--- src/rtl/gate_bist_pkg.sv ---
// gate_bist_pkg
// Shared definitions for the two-input gate self-test controller:
//   - state_t       : controller FSM state encoding
//   - NUM_VECTORS   : number of input vectors applied per run
//   - *_TT          : expected truth tables, bit index = {a,b}
//   - vec_last      : helper flagging the final vector of a run
package gate_bist_pkg;

  typedef enum logic [1:0] {
    ST_IDLE   = 2'd0,
    ST_SETTLE = 2'd1,
    ST_SAMPLE = 2'd2,
    ST_DONE   = 2'd3
  } state_t;

  localparam int unsigned NUM_VECTORS = 4;

  localparam logic [3:0] OR_TT   = 4'b1110;
  localparam logic [3:0] AND_TT  = 4'b1000;
  localparam logic [3:0] NAND_TT = 4'b0111;
  localparam logic [3:0] NOR_TT  = 4'b0001;
  localparam logic [3:0] XOR_TT  = 4'b0110;

  function automatic logic vec_last(input logic [1:0] vec);
    return vec == 2'(NUM_VECTORS - 1);
  endfunction

endpackage

--- src/rtl/gate_bist_timer.sv ---
// gate_bist_timer
// Settle-time counter. Counts while en is high, restarts from 0 on clear,
// and flags expire in the cycle where the count reaches SETTLE_CYCLES-1,
// i.e. in the last of SETTLE_CYCLES enabled cycles.
// Ports:
//   clk    in  clock, rising edge
//   rst    in  synchronous active-high reset
//   clear  in  restart count at 0 on the next edge
//   en     in  advance count on the next edge
//   expire out count == SETTLE_CYCLES-1 (combinational)
module gate_bist_timer #(
  parameter int unsigned SETTLE_CYCLES = 2
) (
  input  logic clk,
  input  logic rst,
  input  logic clear,
  input  logic en,
  output logic expire
);

  localparam logic [3:0] LAST = 4'(SETTLE_CYCLES - 1);

  logic [3:0] count_q;

  always_ff @(posedge clk) begin
    if (rst || clear) begin
      count_q <= 4'd0;
    end else if (en) begin
      count_q <= count_q + 4'd1;
    end
  end

  assign expire = (count_q == LAST);

endmodule

--- src/rtl/gate_bist_ctrl.sv ---
// gate_bist_ctrl
// Self-test controller for a two-input logic gate. On start it applies the
// vectors 00, 01, 10, 11 to the gate, holds each one SETTLE_CYCLES cycles,
// then compares dut_y with the captured truth table and accumulates results.
//
// Handshake: start is a level sampled on the rising edge; it is accepted only
// in IDLE and ignored otherwise (no queueing). done is a one-cycle pulse in
// the DONE state; results are final in that cycle and held until the next
// accepted start.
//
// Ports:
//   clk, rst    clock / synchronous active-high reset
//   start       begin a run (IDLE only)
//   exp_tt[3:0] expected gate output indexed by {a,b}, captured at start
//   dut_y       gate output under test
//   dut_a/dut_b gate inputs
//   busy        run in progress (SETTLE/SAMPLE)
//   done        end-of-run pulse
//   pass        last run had no mismatches
//   err_cnt     mismatch count of last run
//   fail_vec    {a,b} of the first mismatch
//   dbg_state   current FSM state
//
// Build option: GATE_BIST_STOP_ON_FAIL_EN ends the run at the first mismatch.
module gate_bist_ctrl
  import gate_bist_pkg::*;
#(
  parameter int unsigned SETTLE_CYCLES = 2
) (
  input  logic       clk,
  input  logic       rst,
  input  logic       start,
  input  logic [3:0] exp_tt,
  input  logic       dut_y,
  output logic       dut_a,
  output logic       dut_b,
  output logic       busy,
  output logic       done,
  output logic       pass,
  output logic [2:0] err_cnt,
  output logic [1:0] fail_vec,
  output logic [1:0] dbg_state
);

`ifdef GATE_BIST_STOP_ON_FAIL_EN
  localparam bit STOP_ON_FAIL = 1'b1;
`else
  localparam bit STOP_ON_FAIL = 1'b0;
`endif

  state_t     state_q, state_d;
  logic [3:0] tt_q;
  logic [1:0] vec_q;
  logic [1:0] ab_q;
  logic [2:0] err_q;
  logic [2:0] err_next;
  logic       pass_q;
  logic [1:0] fail_q;

  logic       timer_clear;
  logic       timer_en;
  logic       timer_expire;
  logic       mismatch;

  gate_bist_timer #(
    .SETTLE_CYCLES(SETTLE_CYCLES)
  ) u_timer (
    .clk   (clk),
    .rst   (rst),
    .clear (timer_clear),
    .en    (timer_en),
    .expire(timer_expire)
  );

  // Case inequality so that an x/z gate output is reported as a mismatch.
  assign mismatch = (dut_y !== tt_q[vec_q]);
  assign err_next = err_q + {2'b00, mismatch};

  always_comb begin
    state_d     = state_q;
    timer_clear = 1'b0;
    timer_en    = 1'b0;
    case (state_q)
      ST_IDLE: begin
        if (start) begin
          state_d     = ST_SETTLE;
          timer_clear = 1'b1;
        end
      end
      ST_SETTLE: begin
        timer_en = 1'b1;
        if (timer_expire) state_d = ST_SAMPLE;
      end
      ST_SAMPLE: begin
        timer_clear = 1'b1;
        if (vec_last(vec_q) || (STOP_ON_FAIL && mismatch)) state_d = ST_DONE;
        else                                                 state_d = ST_SETTLE;
      end
      ST_DONE: state_d = ST_IDLE;
      default: state_d = ST_IDLE;
    endcase
  end

  always_ff @(posedge clk) begin
    if (rst) begin
      state_q <= ST_IDLE;
      tt_q    <= 4'd0;
      vec_q   <= 2'd0;
      ab_q    <= 2'd0;
      err_q   <= 3'd0;
      pass_q  <= 1'b0;
      fail_q  <= 2'd0;
    end else begin
      state_q <= state_d;
      case (state_q)
        ST_IDLE: begin
          if (start) begin
            tt_q   <= exp_tt;
            vec_q  <= 2'd0;
            ab_q   <= 2'd0;
            err_q  <= 3'd0;
            pass_q <= 1'b0;
            fail_q <= 2'd0;
          end
        end
        ST_SAMPLE: begin
          err_q <= err_next;
          if (mismatch && (err_q == 3'd0)) fail_q <= vec_q;
          if (state_d == ST_DONE) begin
            // Results are registered on entry so they are final in the done cycle.
            pass_q <= (err_next == 3'd0);
            ab_q   <= 2'd0;
          end else begin
            vec_q <= vec_q + 2'd1;
            ab_q  <= vec_q + 2'd1;
          end
        end
        default: ;
      endcase
    end
  end

  assign dut_a     = ab_q[1];
  assign dut_b     = ab_q[0];
  assign busy      = (state_q == ST_SETTLE) || (state_q == ST_SAMPLE);
  assign done      = (state_q == ST_DONE);
  assign pass      = pass_q;
  assign err_cnt   = err_q;
  assign fail_vec  = fail_q;
  assign dbg_state = state_q;

endmodule

--- config.mk ---
export PLATFORM = ihp-sg13g2
export DESIGN_NAME = gate_bist_ctrl
export DESIGN_NICKNAME = d
export VERILOG_FILES = /design/src/rtl/gate_bist_pkg.sv /design/src/rtl/gate_bist_timer.sv /design/src/rtl/gate_bist_ctrl.sv
export SDC_FILE = /design/constraint.sdc
export NUM_CORES = 1
export LEC_CHECK = 0
export ABC_AREA = 0
export BUFFER_PORTS_ARGS = -buffer_cell sg13g2_buf_2
export CORE_AREA = 18 18 109 112
export CTS_CLUSTER_DIAMETER = 120
export DETAILED_ROUTE_END_ITERATION = 12
export DIE_AREA = 0 0 127 130
export GPL_TIMING_DRIVEN = 0
export PLACE_DENSITY_LB_ADDON = 0.3
export SYNTH_ARGS = -nofsm -noshare
export SYNTH_HDL_FRONTEND = slang
export SYNTH_SLANG_ARGS = --single-unit
--- constraint.sdc ---
create_clock -name clk -period 1.2 [get_ports clk]
set_input_delay 0.24 -clock clk [delete_from_list [all_inputs] [get_ports clk]]
set_output_delay 0.24 -clock clk [all_outputs]
set_load 0.01 [all_outputs]
* Yosys cells after proc, flatten, opt, wreduce, memory -nomap -nowiden
Index checks and enable logic that the tools add are counted.
Cells by class: $add $sub $neg 3, multiplexer cells 21, $lt $le $gt $ge 1, equal/unequal tests 11, reductions and logical operators 12
Operator list (count):
- 2-to-1 mux 2 bit | 7
- case mux 2 bit (2 select lines) | 3
- AND reduction 3 bit | 3
- equality test 2 bit (second input constant) | 4
- != test 2 bit (second input constant) | 4
- case mux 2 bit (4 select lines) | 1
- logical NOT 3 bit | 2
- case mux 3 bit (2 select lines) | 1
- 2-to-1 mux 1 bit | 5
- adder 4 x 1 -> 4 bit (second input constant) | 1
- equality test 4 x 1 -> 1 bit (second input constant) | 1
- case mux 1 bit (2 select lines) | 2
- AND reduction 2 bit | 2
- adder 3 x 1 -> 3 bit | 1
- < comparator 2 x 3 -> 1 bit (second input constant) | 1
- 2-to-1 mux 3 bit | 1
- adder 2 x 1 -> 2 bit (second input constant) | 1
- binary-select mux 1 bit (select 2 bit) | 1
- equality test 2 x 1 -> 1 bit (second input constant) | 1
- logical NOT 2 bit | 1
- logical OR 1 bit | 2
- nonzero test 2 bit | 1
- logical AND 1 bit | 1
- !== test 1 bit | 1
Storage, ports and cells: output and inout port bits 12, logic and storage cells 56, input port bits 8, register bits 20

* Logic depth before layout (Yosys ltp)
Gate-level depths: netlist (run 1).
depth in word-level cells 7, mapped depth 5

* By module
From an unflattened synthesis (run 1), not the netlist that was laid out.
Unflattened totals: cell total of the unflattened synthesis 118, area total of the unflattened synthesis 1923.1 µm²
Modules (own cells, without submodules):
- gate_bist_ctrl | instances 1, seq. area each 783.8 µm², cells each 100, area each 1574.7 µm²
- gate_bist_timer | instances 1, seq. area each 196.0 µm², cells each 18, area each 348.4 µm²

* Least setup slack after synthesis (run 1)
OpenSTA, ideal clock, no wires.
path kind flip-flop to flip-flop, start register vec_q[0], end register err_q[0] (netlist: err_cnt[0]), slack 0.065 ns, library setup time 0.126 ns, arrival time 1.009 ns, stages on the path, launching flop included 6, period minus slack after synthesis 1.135 ns, cell sequence dfrbpq_1 > buf_16 > mux4_1 > xor2_1 > mux2_2 > a21oi_1
Between the ends: longest elaborated chain between the ends 5
RTL lines:
- start, declared | line gate_bist_ctrl.sv:53 | logic [1:0] vec_q;
- start signal, assigned | line gate_bist_ctrl.sv:134 | vec_q <= vec_q + 2'd1;
- binary-select mux 1 bit (select 2 bit) | line gate_bist_ctrl.sv:76 | assign mismatch = (dut_y !== tt_q[vec_q]);
- 2-to-1 mux 1 bit (implied by the code) | line gate_bist_ctrl.sv:76
- !== test 1 bit | line gate_bist_ctrl.sv:76
- adder 3 x 1 -> 3 bit | line gate_bist_ctrl.sv:77 | assign err_next = err_q + {2'b00, mismatch};
- case mux 3 bit (2 select lines) | line gate_bist_ctrl.sv:115 | case (state_q)
- end signal, assigned | line gate_bist_ctrl.sv:127 | err_q <= err_next;
- end, declared | line gate_bist_ctrl.sv:55 | logic [2:0] err_q;
No other way between the ends. The select of a mux whose other input is x is not followed. A chain may end at the register's enable or synchronous reset.

* Worst setup path after layout (run 1)
start register vec_q[0], end register pass_q (netlist: pass)
Between the ends: longest elaborated chain between the ends 7
RTL lines:
- binary-select mux 1 bit (select 2 bit) | line gate_bist_ctrl.sv:76
- 2-to-1 mux 1 bit (implied by the code) | line gate_bist_ctrl.sv:76
- !== test 1 bit | line gate_bist_ctrl.sv:76
- adder 3 x 1 -> 3 bit | line gate_bist_ctrl.sv:77
- logical NOT 3 bit | line gate_bist_ctrl.sv:131 | pass_q <= (err_next == 3'd0);
- 2-to-1 mux 1 bit | line gate_bist_ctrl.sv:129 | if (state_d == ST_DONE) begin
- case mux 1 bit (2 select lines) | line gate_bist_ctrl.sv:115
- end signal, assigned | line gate_bist_ctrl.sv:131
- end, declared | line gate_bist_ctrl.sv:57 | logic pass_q;
Several ways; a longest one is shown, not always the timed one. The select of a mux whose other input is x is not followed.

==> results.toml, run 1 <==
[run_status]
status = "complete, no violations"

[power_and_ir_drop]
combPwrFrac_pct = 7.2
pwr-share-clk_pct = 23.0
p_per_area_nw_per_um2 = 563
switching_share_pct = 16.4
power.leakage_nw = 371
p_switching_mw = 0.218
p_seq_share_pct = 69.8
ir_worst_vdd_mv = 6.59
intPower_mw = 1.11

[detailed_routing]
wl_metal3_um = 1460
metal2Wirelength_um = 2060
dr.pass1.iters = 3
vias_per_cell = 5.49
antenna_left = 0
initialDrtViolationCount = 35
vias = 900
wl_per_cell_um = 21.5
drc_errors = 0
wl_metal4_um = 13
wl_um = 3530

[sta]
fmax_mhz = 886
rsz0062_at_grt = "true"
fin_crit_ns = 1.13
finalHoldViolCount = 0
drv_slew = 0
clock_skew_ns = 0.00510
fin_crit_sh_pct = 94.1
slew_headroom_pct = 90.2
worst_pin_slew_ns = 0.245
setup_viol = 0
drv_fanout = 0

[logic_synthesis]
yosysSeqAreaShare_pct = 50.5
yosys_warnings = 1
ys_types = 25
synthesis.area_um2 = 1940
syn_avg_cell_area_um2 = 16.6
synthFlopType = "dfrbpq_1"
netlist_instances = 117
synth_seq_cells = 20

[clock_tree]
cts_tree = "done"
path_clk_slew_ns = 0.04
cts_root_buf = "buf_4"
cts_num_sinks = 20
cts_buffers = 5
h-tree-depth = 2
clockBufferDepth = 2
clk_latency_ns = 0.19

[setup_path]
crit_start = "vec_q[0]"
crit_fanout = 8
setup.worst_path.class = "flop to flop"
required_ns = 1.25
start_kind = "flop"
reg2reg_from = "vec_q[0]"
critPathArrivalTime_ns = 1.18
endpoint_kind = "flop"

[die]
io_pins = 20
core-area_um2 = 8230
die-area_um2 = 16500
fp.dieW_um = 127
nWellTaps = 0
rows = 24
die_y_um = 130
start_util_pct = 23.6

[layout]
fin_cells = 164
drive_above_1_share_pct = 19.5
nets = 174
n_antenna_cell = 0
syn2layout_area_growth_pct = 22.0
fin_util_pct = 28.7

[global_routing]
grt_util_metal3_pct = 4.67
grt_max_degree = 9
grt_pass1_wl_um = 5750
grt_usage_pct = 3.17
grt_use_metal4_pct = 0
gr-max-usage-layer = "Metal2"
use_metal2_pct = 8.41
grt_pass1_vias = 941
grt-ovfl-total = 0
antenna_found_initial = 0

[placement]
dp_hpwl_um = 2700
dpl.cell_count = 157
gp_congestion = 0.467
portBuffers = 19

[run]
drv_cap = 0

[hold_path]
worstHoldStart = "rst"
hold_class = "input pin to flop"
==> worst paths after layout <==
kind              endpoint  slack (ns)  cells past startpoint
hold reg to reg    tt_q[2]        0.31                      2
hold / removal     tt_q[3]        0.22                      2
setup reg to reg      pass        0.07                      6
setup / recovery      pass        0.07                      6
==> state kept, by name, indices dropped and copies added (netlist names) <==
signal / count
dbg_state: 2
err_cnt: 3
vec_q: 2
pass: 1
ab_q: 2
tt_q: 4
u_timer.count_q: 4
fail_vec: 2
==> layout make-up <==
cell class	instances	area, um2
fillers	577	5860
flip-flops and latches	20	983
multi-input cells	87	867
repair buffers	23	205
tie cells	20	145
clock buffers	5	72.6
plain buffers	3	59.9
inverters	6	32.7
==> worst max-delay path, cell delays in order (launching register included) <==
cell and delay (ns):
dfrbpq_2 0.20, buf_16 0.08, mux4_1 0.22, xor2_1 0.11, buf_2 0.11, nand4_1 0.11, a221oi_1 0.16
==> stage by stage <==
| stage | hold WS (ns) | cell area, um2 | total power [mW] | setup slack (ns) | setup TNS (ns) |
|---|---|---|---|---|---|
| after floorplan | 0.279 | 2080 | 0.999 | 0.0650 | 0 |
| after CTS | 0.215 | 2360 | 1.34 | 0.0249 | 0 |
| after detailed placement | 0.299 | 2260 | 1.03 | -0.0607 | -0.0891 |
| final | 0.217 | 2370 | 1.33 | 0.0709 | 0 |
| after global routing | 0.207 | 2370 | 1.39 | -0.00777 | -0.00777 |
| after global placement | 0.295 | 2250 | 1.03 | -0.0573 | -0.0805 |
==> synth_stat cells (2+ instances only) <==
| library cell | count | area (um2) |
|---|---|---|
| buf_1 | 2 | 14.5 |
| nand3b_1 | 2 | 25.4 |
| and2_1 | 3 | 27.2 |
| dfrbpq_1 | 20 | 980 |
| xor2_1 | 5 | 72.6 |
| a22oi_1 | 5 | 54.2 |
| inv_1 | 6 | 32.7 |
| nor2_1 | 11 | 79.8 |
| nor4_1 | 2 | 21.8 |
| xnor2_1 | 2 | 29.0 |
| nand2b_1 | 3 | 27.2 |
| o21ai_1 | 10 | 90.7 |
| nand2_1 | 14 | 102 |
| or2_1 | 3 | 27.2 |
| a21oi_1 | 9 | 81.6 |
| nor3_1 | 2 | 18.1 |
| nand4_1 | 5 | 54.4 |
| nand3_1 | 3 | 27.2 |
| nor2b_1 | 4 | 36.3 |
==> logic make-up (layout without fill, tap and decap cells) <==
| group | Yosys count | count (layout) | synth area share, % |
|---|---|---|---|
| AO/OA/AOI/OAI | 26 | 26 | 13.1 |
| XOR/XNOR | 7 | 7 | 5.24 |
| buffers and inverters | 9 | 37 | 4.77 |
| other | 1 | 20 | 0.374 |
| flip-flops | 20 | 20 | 50.5 |
| AND/OR/NAND/NOR | 52 | 52 | 23.0 |
| multiplexers | 2 | 2 | 2.99 |
==> power by group through the flow <==
stage	Clock, mW	Sequential [mW]	Combinational [mW]
after floorplan	0	0.938	0.0606
after global placement	0	0.940	0.0903
after detailed placement	0	0.940	0.0912
after CTS	0.319	0.929	0.0963
after global routing	0.348	0.930	0.107
final	0.307	0.930	0.0959
==> cells in the final DEF, fill, tap and decap left out <==
master and n:
a21o_1 1, a21oi_1 9, a221oi_1 1, a22oi_1 5, and2_1 3, buf_1 4, buf_16 1, buf_2 21
buf_4 5, dfrbpq_1 18, dfrbpq_2 2, inv_1 6, mux2_2 1, mux4_1 1, nand2_1 14, nand2b_1 3
nand3_1 3, nand3b_1 2, nand4_1 5, nor2_1 11, nor2b_1 2, nor2b_2 2, nor3_1 2, nor4_1 2
o21ai_1 10, or2_1 3, tiehi 20, xnor2_1 2, xor2_1 5
==> per-layer routing <==
metal | share of wire, % | up-vias
Metal5 | 0 | -
Metal4 | 0.37 | 0
Metal3 | 41 | 8
Metal2 | 58 | 391
Metal1 | - | 501
==> timing repair <==
action | in CTS | in global routing
hold buffers | 0 | 0
setup buffers | 2 | 0
gates resized for setup | 2 | 3
endpoints found under the setup margin | 4 | 3
pin swaps | 1 | 3
(Power assumes the default switching activity.)
==> run 2, diff against run 1 <==
- CORE_AREA: 18 18 109 112 -> 18 18 82 85
- DIE_AREA: 0 0 127 130 -> 0 0 100 103
==> results.toml, run 2 (synthesized netlist as in run 1, its figures left out) <==
[sta]
rsz0062_at_grt = "true"
setup_viol = 0
fin_crit_ns = 1.14
worst_pin_slew_ns = 0.236
drv_slew = 0
fin_crit_sh_pct = 95.3
fmax_mhz = 875
clock_skew_ns = 0.00580
finalHoldViolCount = 0
setup-tns-final_ns = 0
slew_headroom_pct = 90.6
drv_fanout = 0

[die]
die-area_um2 = 10300
fp.dieW_um = 100
start_util_pct = 47.6
io_pins = 20
nWellTaps = 0
core-area_um2 = 4070
die_y_um = 103
rows = 17

[placement]
gp_congestion = 0.440
dp_hpwl_um = 2590
dpl.cell_count = 157
portBuffers = 19

[hold_path]
hold_class = "input pin to flop"

[layout]
final_common_cell = "buf_2"
syn2layout_area_growth_pct = 22.4
nFillCells = 231
n_antenna_cell = 0
most-common-layout-cells = "27 x buf_2, 20 x tiehi, 18 x dfrbpq_1"
drive_above_1_share_pct = 19.6
fin_cells = 168
nets = 178

[detailed_routing]
antenna_left = 0
dr.pass1.iters = 4
initialDrtViolationCount = 97
vias = 906
wl_per_cell_um = 19.7
vias_per_cell = 5.39
wl_um = 3310
drc_errors = 0

[clock_tree]
cts_num_sinks = 20
cts_buffers = 5
cts_root_buf = "buf_2"
cts_hold_buf = 0
clockBufferDepth = 2
clk_latency_ns = 0.19
path_clk_slew_ns = 0.06
h-tree-depth = 2
cts_tree = "done"

[global_routing]
grt_pass1_wl_um = 5600
grt_use_metal4_pct = 0
grt_pass1_vias = 906
grt_usage_pct = 5.10
gr-max-usage-layer = "Metal2"
grt-ovfl-total = 0
grt_max_degree = 9
use_metal2_pct = 14.5
antenna_found_initial = 0
grt_util_metal3_pct = 6.67

[setup_path]
path_cells = "buf_16 -> mux4_1 -> xor2_1 -> buf_2 -> nand4_1 -> a221oi_1"
endpoint_kind = "flop"
crit_fanout = 8
setup.worst_path.class = "flop to flop"
required_ns = 1.25
critPathArrivalTime_ns = 1.19
start_kind = "flop"
slowest_delay_ns = 0.21
cpMaxStageDelayCell = "dfrbpq_2"

[power_and_ir_drop]
power.leakage_nw = 115
p_per_area_nw_per_um2 = 526
ir_worst_vdd_mv = 3.07

[run]
drv_cap = 0

[run_status]
status = "complete, no violations"
## run 2: changes by cell type in the layout (fill, tap and decap cells not counted)
cell | before | now
buf_1 | 4 | 6
buf_2 | 21 | 27
buf_4 | 5 | 1
nor2b_1 | 2 | 3
nor2b_2 | 2 | 1
## run 2: cell type report
cell class / instances / area (um2) / share of cell area (%)
Timing Repair Buffer: 27 / 243 / 10.2
Tie cell: 20 / 145 / 6.12
Sequential cell: 20 / 983 / 41.4
Multi-Input combinational cell: 87 / 864 / 36.4
Buffer: 3 / 59.9 / 2.52
Inverter: 6 / 32.7 / 1.38
Clock buffer: 5 / 45.4 / 1.91
## run 2: critical path: cells and delay by family (launching register included)
| kind | cells | cell delay [ns] |
|---|---|---|
| flops | 1 | 0.21 |
| xor+xnor | 1 | 0.10 |
| compound gates | 1 | 0.17 |
| simple gates | 1 | 0.13 |
| mux | 1 | 0.21 |
| buf+inv | 2 | 0.19 |
## run 2: metal layers
| metal | routed length (um) | part of all wire, % |
|---|---|---|
| Metal2 | 2010 | 61 |
| Metal3 | 1230 | 37 |
| Metal4 | 74 | 2.2 |
| Metal5 | 0 | 0 |
## run 2: repair_timing
| item | CTS | global route |
|---|---|---|
| hold endpoints to repair | 0 | 0 |
| setup endpoints to repair | 4 | 6 |
| setup buffers | 3 | 3 |
| gates resized for setup | 2 | 3 |
| pin swaps | 1 | 2 |
## run 2: stage by stage
step                setup slack [ns]  area [um2]  hold slack (ns)  power, mW  utilization, %
floorplan                     0.0650        2080            0.279      0.999               -
global placement             -0.0307        2250            0.295       1.03            55.3
CTS                           0.0321        2340            0.200       1.25            57.5
global route                -0.00894        2370            0.186       1.30            58.3
finish                        0.0566        2370            0.207       1.25            58.3
detailed placement           -0.0496        2260            0.297       1.03            55.6
## run 2: final timing paths
| kind | startpoint | to | slack (ns) | cells after the start |
|---|---|---|---|---|
| setup / recovery | vec_q[0] | pass | 0.06 | 6 |
| hold / removal | rst | tt_q[3] | 0.21 | 2 |
| setup reg to reg | vec_q[0] | pass | 0.06 | 6 |
| hold reg to reg | fail_vec[0] | fail_vec[0] | 0.31 | 2 |
## run 2: report_power, final
| part | switching [mW] | internal (mW) |
|---|---|---|
| combinational | 0.0565 | 0.0460 |
| clock | 0.138 | 0.0830 |
| sequential | 0.00935 | 0.915 |
| total | 0.204 | 1.04 |
==> run 3, diff against run 2 <==
- CORE_AREA: 18 18 82 85 -> 20 20 84 87
- DIE_AREA: 0 0 100 103 -> 0 0 104 107
==> results.toml, run 3 (synthesized netlist as in run 1, its figures left out) <==
[placement]
portBuffers = 19
gp_congestion = 0.472
dpl_cell_area_um2 = 2260
dpl.cell_count = 157
dp_hpwl_um = 2520
dpl_worst_slack_ns = -0.0459

[power_and_ir_drop]
total_power_mw = 1.24
p_per_area_nw_per_um2 = 529
ir_worst_vdd_mv = 3.69
power.leakage_nw = 118

[global_routing]
grt_usage_pct = 4.24
grt-ovfl-total = 0
antenna_found_initial = 0
grt_pass1_wl_um = 5060
grt_max_degree = 9
grt_pass1_vias = 864

[setup_path]
start_kind = "flop"
setup.worst_path.class = "flop to flop"
crit_start = "vec_q[0]"
crit_fanout = 8
critPathArrivalTime_ns = 1.22
required_ns = 1.27
reg2reg_from = "vec_q[0]"
endpoint_kind = "flop"

[hold_path]
worstHoldStart = "rst"
hold_class = "input pin to flop"

[clock_tree]
cts_root_buf = "buf_2"
h-tree-depth = 2
cts_tree = "done"
cts_num_sinks = 20
cts_hold_buf = 0
cts_buffers = 5
clockBufferDepth = 2
path_clk_slew_ns = 0.06
clk_latency_ns = 0.19

[sta]
fin_crit_ns = 1.15
fin_crit_sh_pct = 95.9
drv_fanout = 0
slew_headroom_pct = 90.2
fmax_mhz = 869
setup_viol = 0
worst_pin_slew_ns = 0.245
setup_slack_ns = 0.0492
rsz0062_at_grt = "false"
hold_slack_ns = 0.207
finalHoldViolCount = 0
clock_skew_ns = 0.00262
drv_slew = 0

[die]
nWellTaps = 0
core-area_um2 = 4100
start_util_pct = 47.3
fp.dieW_um = 104
io_pins = 20
die-area_um2 = 11100
die_y_um = 107
rows = 17

[run_status]
status = "complete, no violations"

[detailed_routing]
dr.pass1.iters = 4
wl_metal4_um = 63
wl_metal3_um = 1270
antenna_left = 0
drc_errors = 0
vias = 914
initialDrtViolationCount = 82
vias_per_cell = 5.54
highest_layer = "Metal4"
wl_per_cell_um = 19.4
metal2Wirelength_um = 1860
wl_um = 3200

[layout]
syn2layout_area_growth_pct = 21.0
most-common-layout-cells = "27 x buf_2, 20 x tiehi, 19 x dfrbpq_1"
fin_cells = 165
final_area_um2 = 2350
drive_above_1_share_pct = 19.4
nets = 175
final_common_cell = "buf_2"
n_antenna_cell = 0
nFillCells = 235

[run]
drv_cap = 0
run 3: where the power goes:
part           switching [mW]  internal (mW)
Sequential            0.00956          0.916
Clock                   0.134         0.0828
Combinational          0.0553         0.0427
run 3: metal layers:
layer / track usage [%] / vias up
Metal5: 0 / -
Metal4: 0 / 0
Metal3: 5.75 / 16
Metal2: 12.2 / 399
Metal1: - / 499
run 3: timing repair:
action | in CTS | in global routing
pin swaps | 1 | 1
setup endpoints to repair | 3 | 7
gates resized for setup | 1 | 3
setup buffers | 2 | 1
run 3: layout make-up:
cell class                 instances  area [um2]  share of cell area, %
sequential                        20         982                   41.8
timing repair buffer              24         214                   9.13
tie                               20         145                   6.19
inverter                           6        32.7                   1.39
buffer                             3        59.9                   2.55
clock buffer                       5        45.4                   1.93
multi-input combinational         87         867                   37.0
run 3: per-stage QoR:
step	utilization, %	TNS [ns]
floorplan	-	0
global placement	54.8	-0.0411
detailed placement	55.2	-0.0652
CTS	56.8	0
global route	57.2	0
finish	57.2	0
run 3: critical path, stage by stage (launching register included):
cell	delay, ns
dfrbpq_2	0.21
buf_16	0.08
mux4_1	0.22
xor2_1	0.16
buf_2	0.12
mux2_2	0.17
a21oi_1	0.07
run 3: final timing paths:
check                end  slack [ns]  cells past startpoint
max           err_cnt[0]        0.05                      6
min              tt_q[3]        0.21                      2
max reg2reg   err_cnt[0]        0.05                      6
min reg2reg  fail_vec[0]        0.31                      2
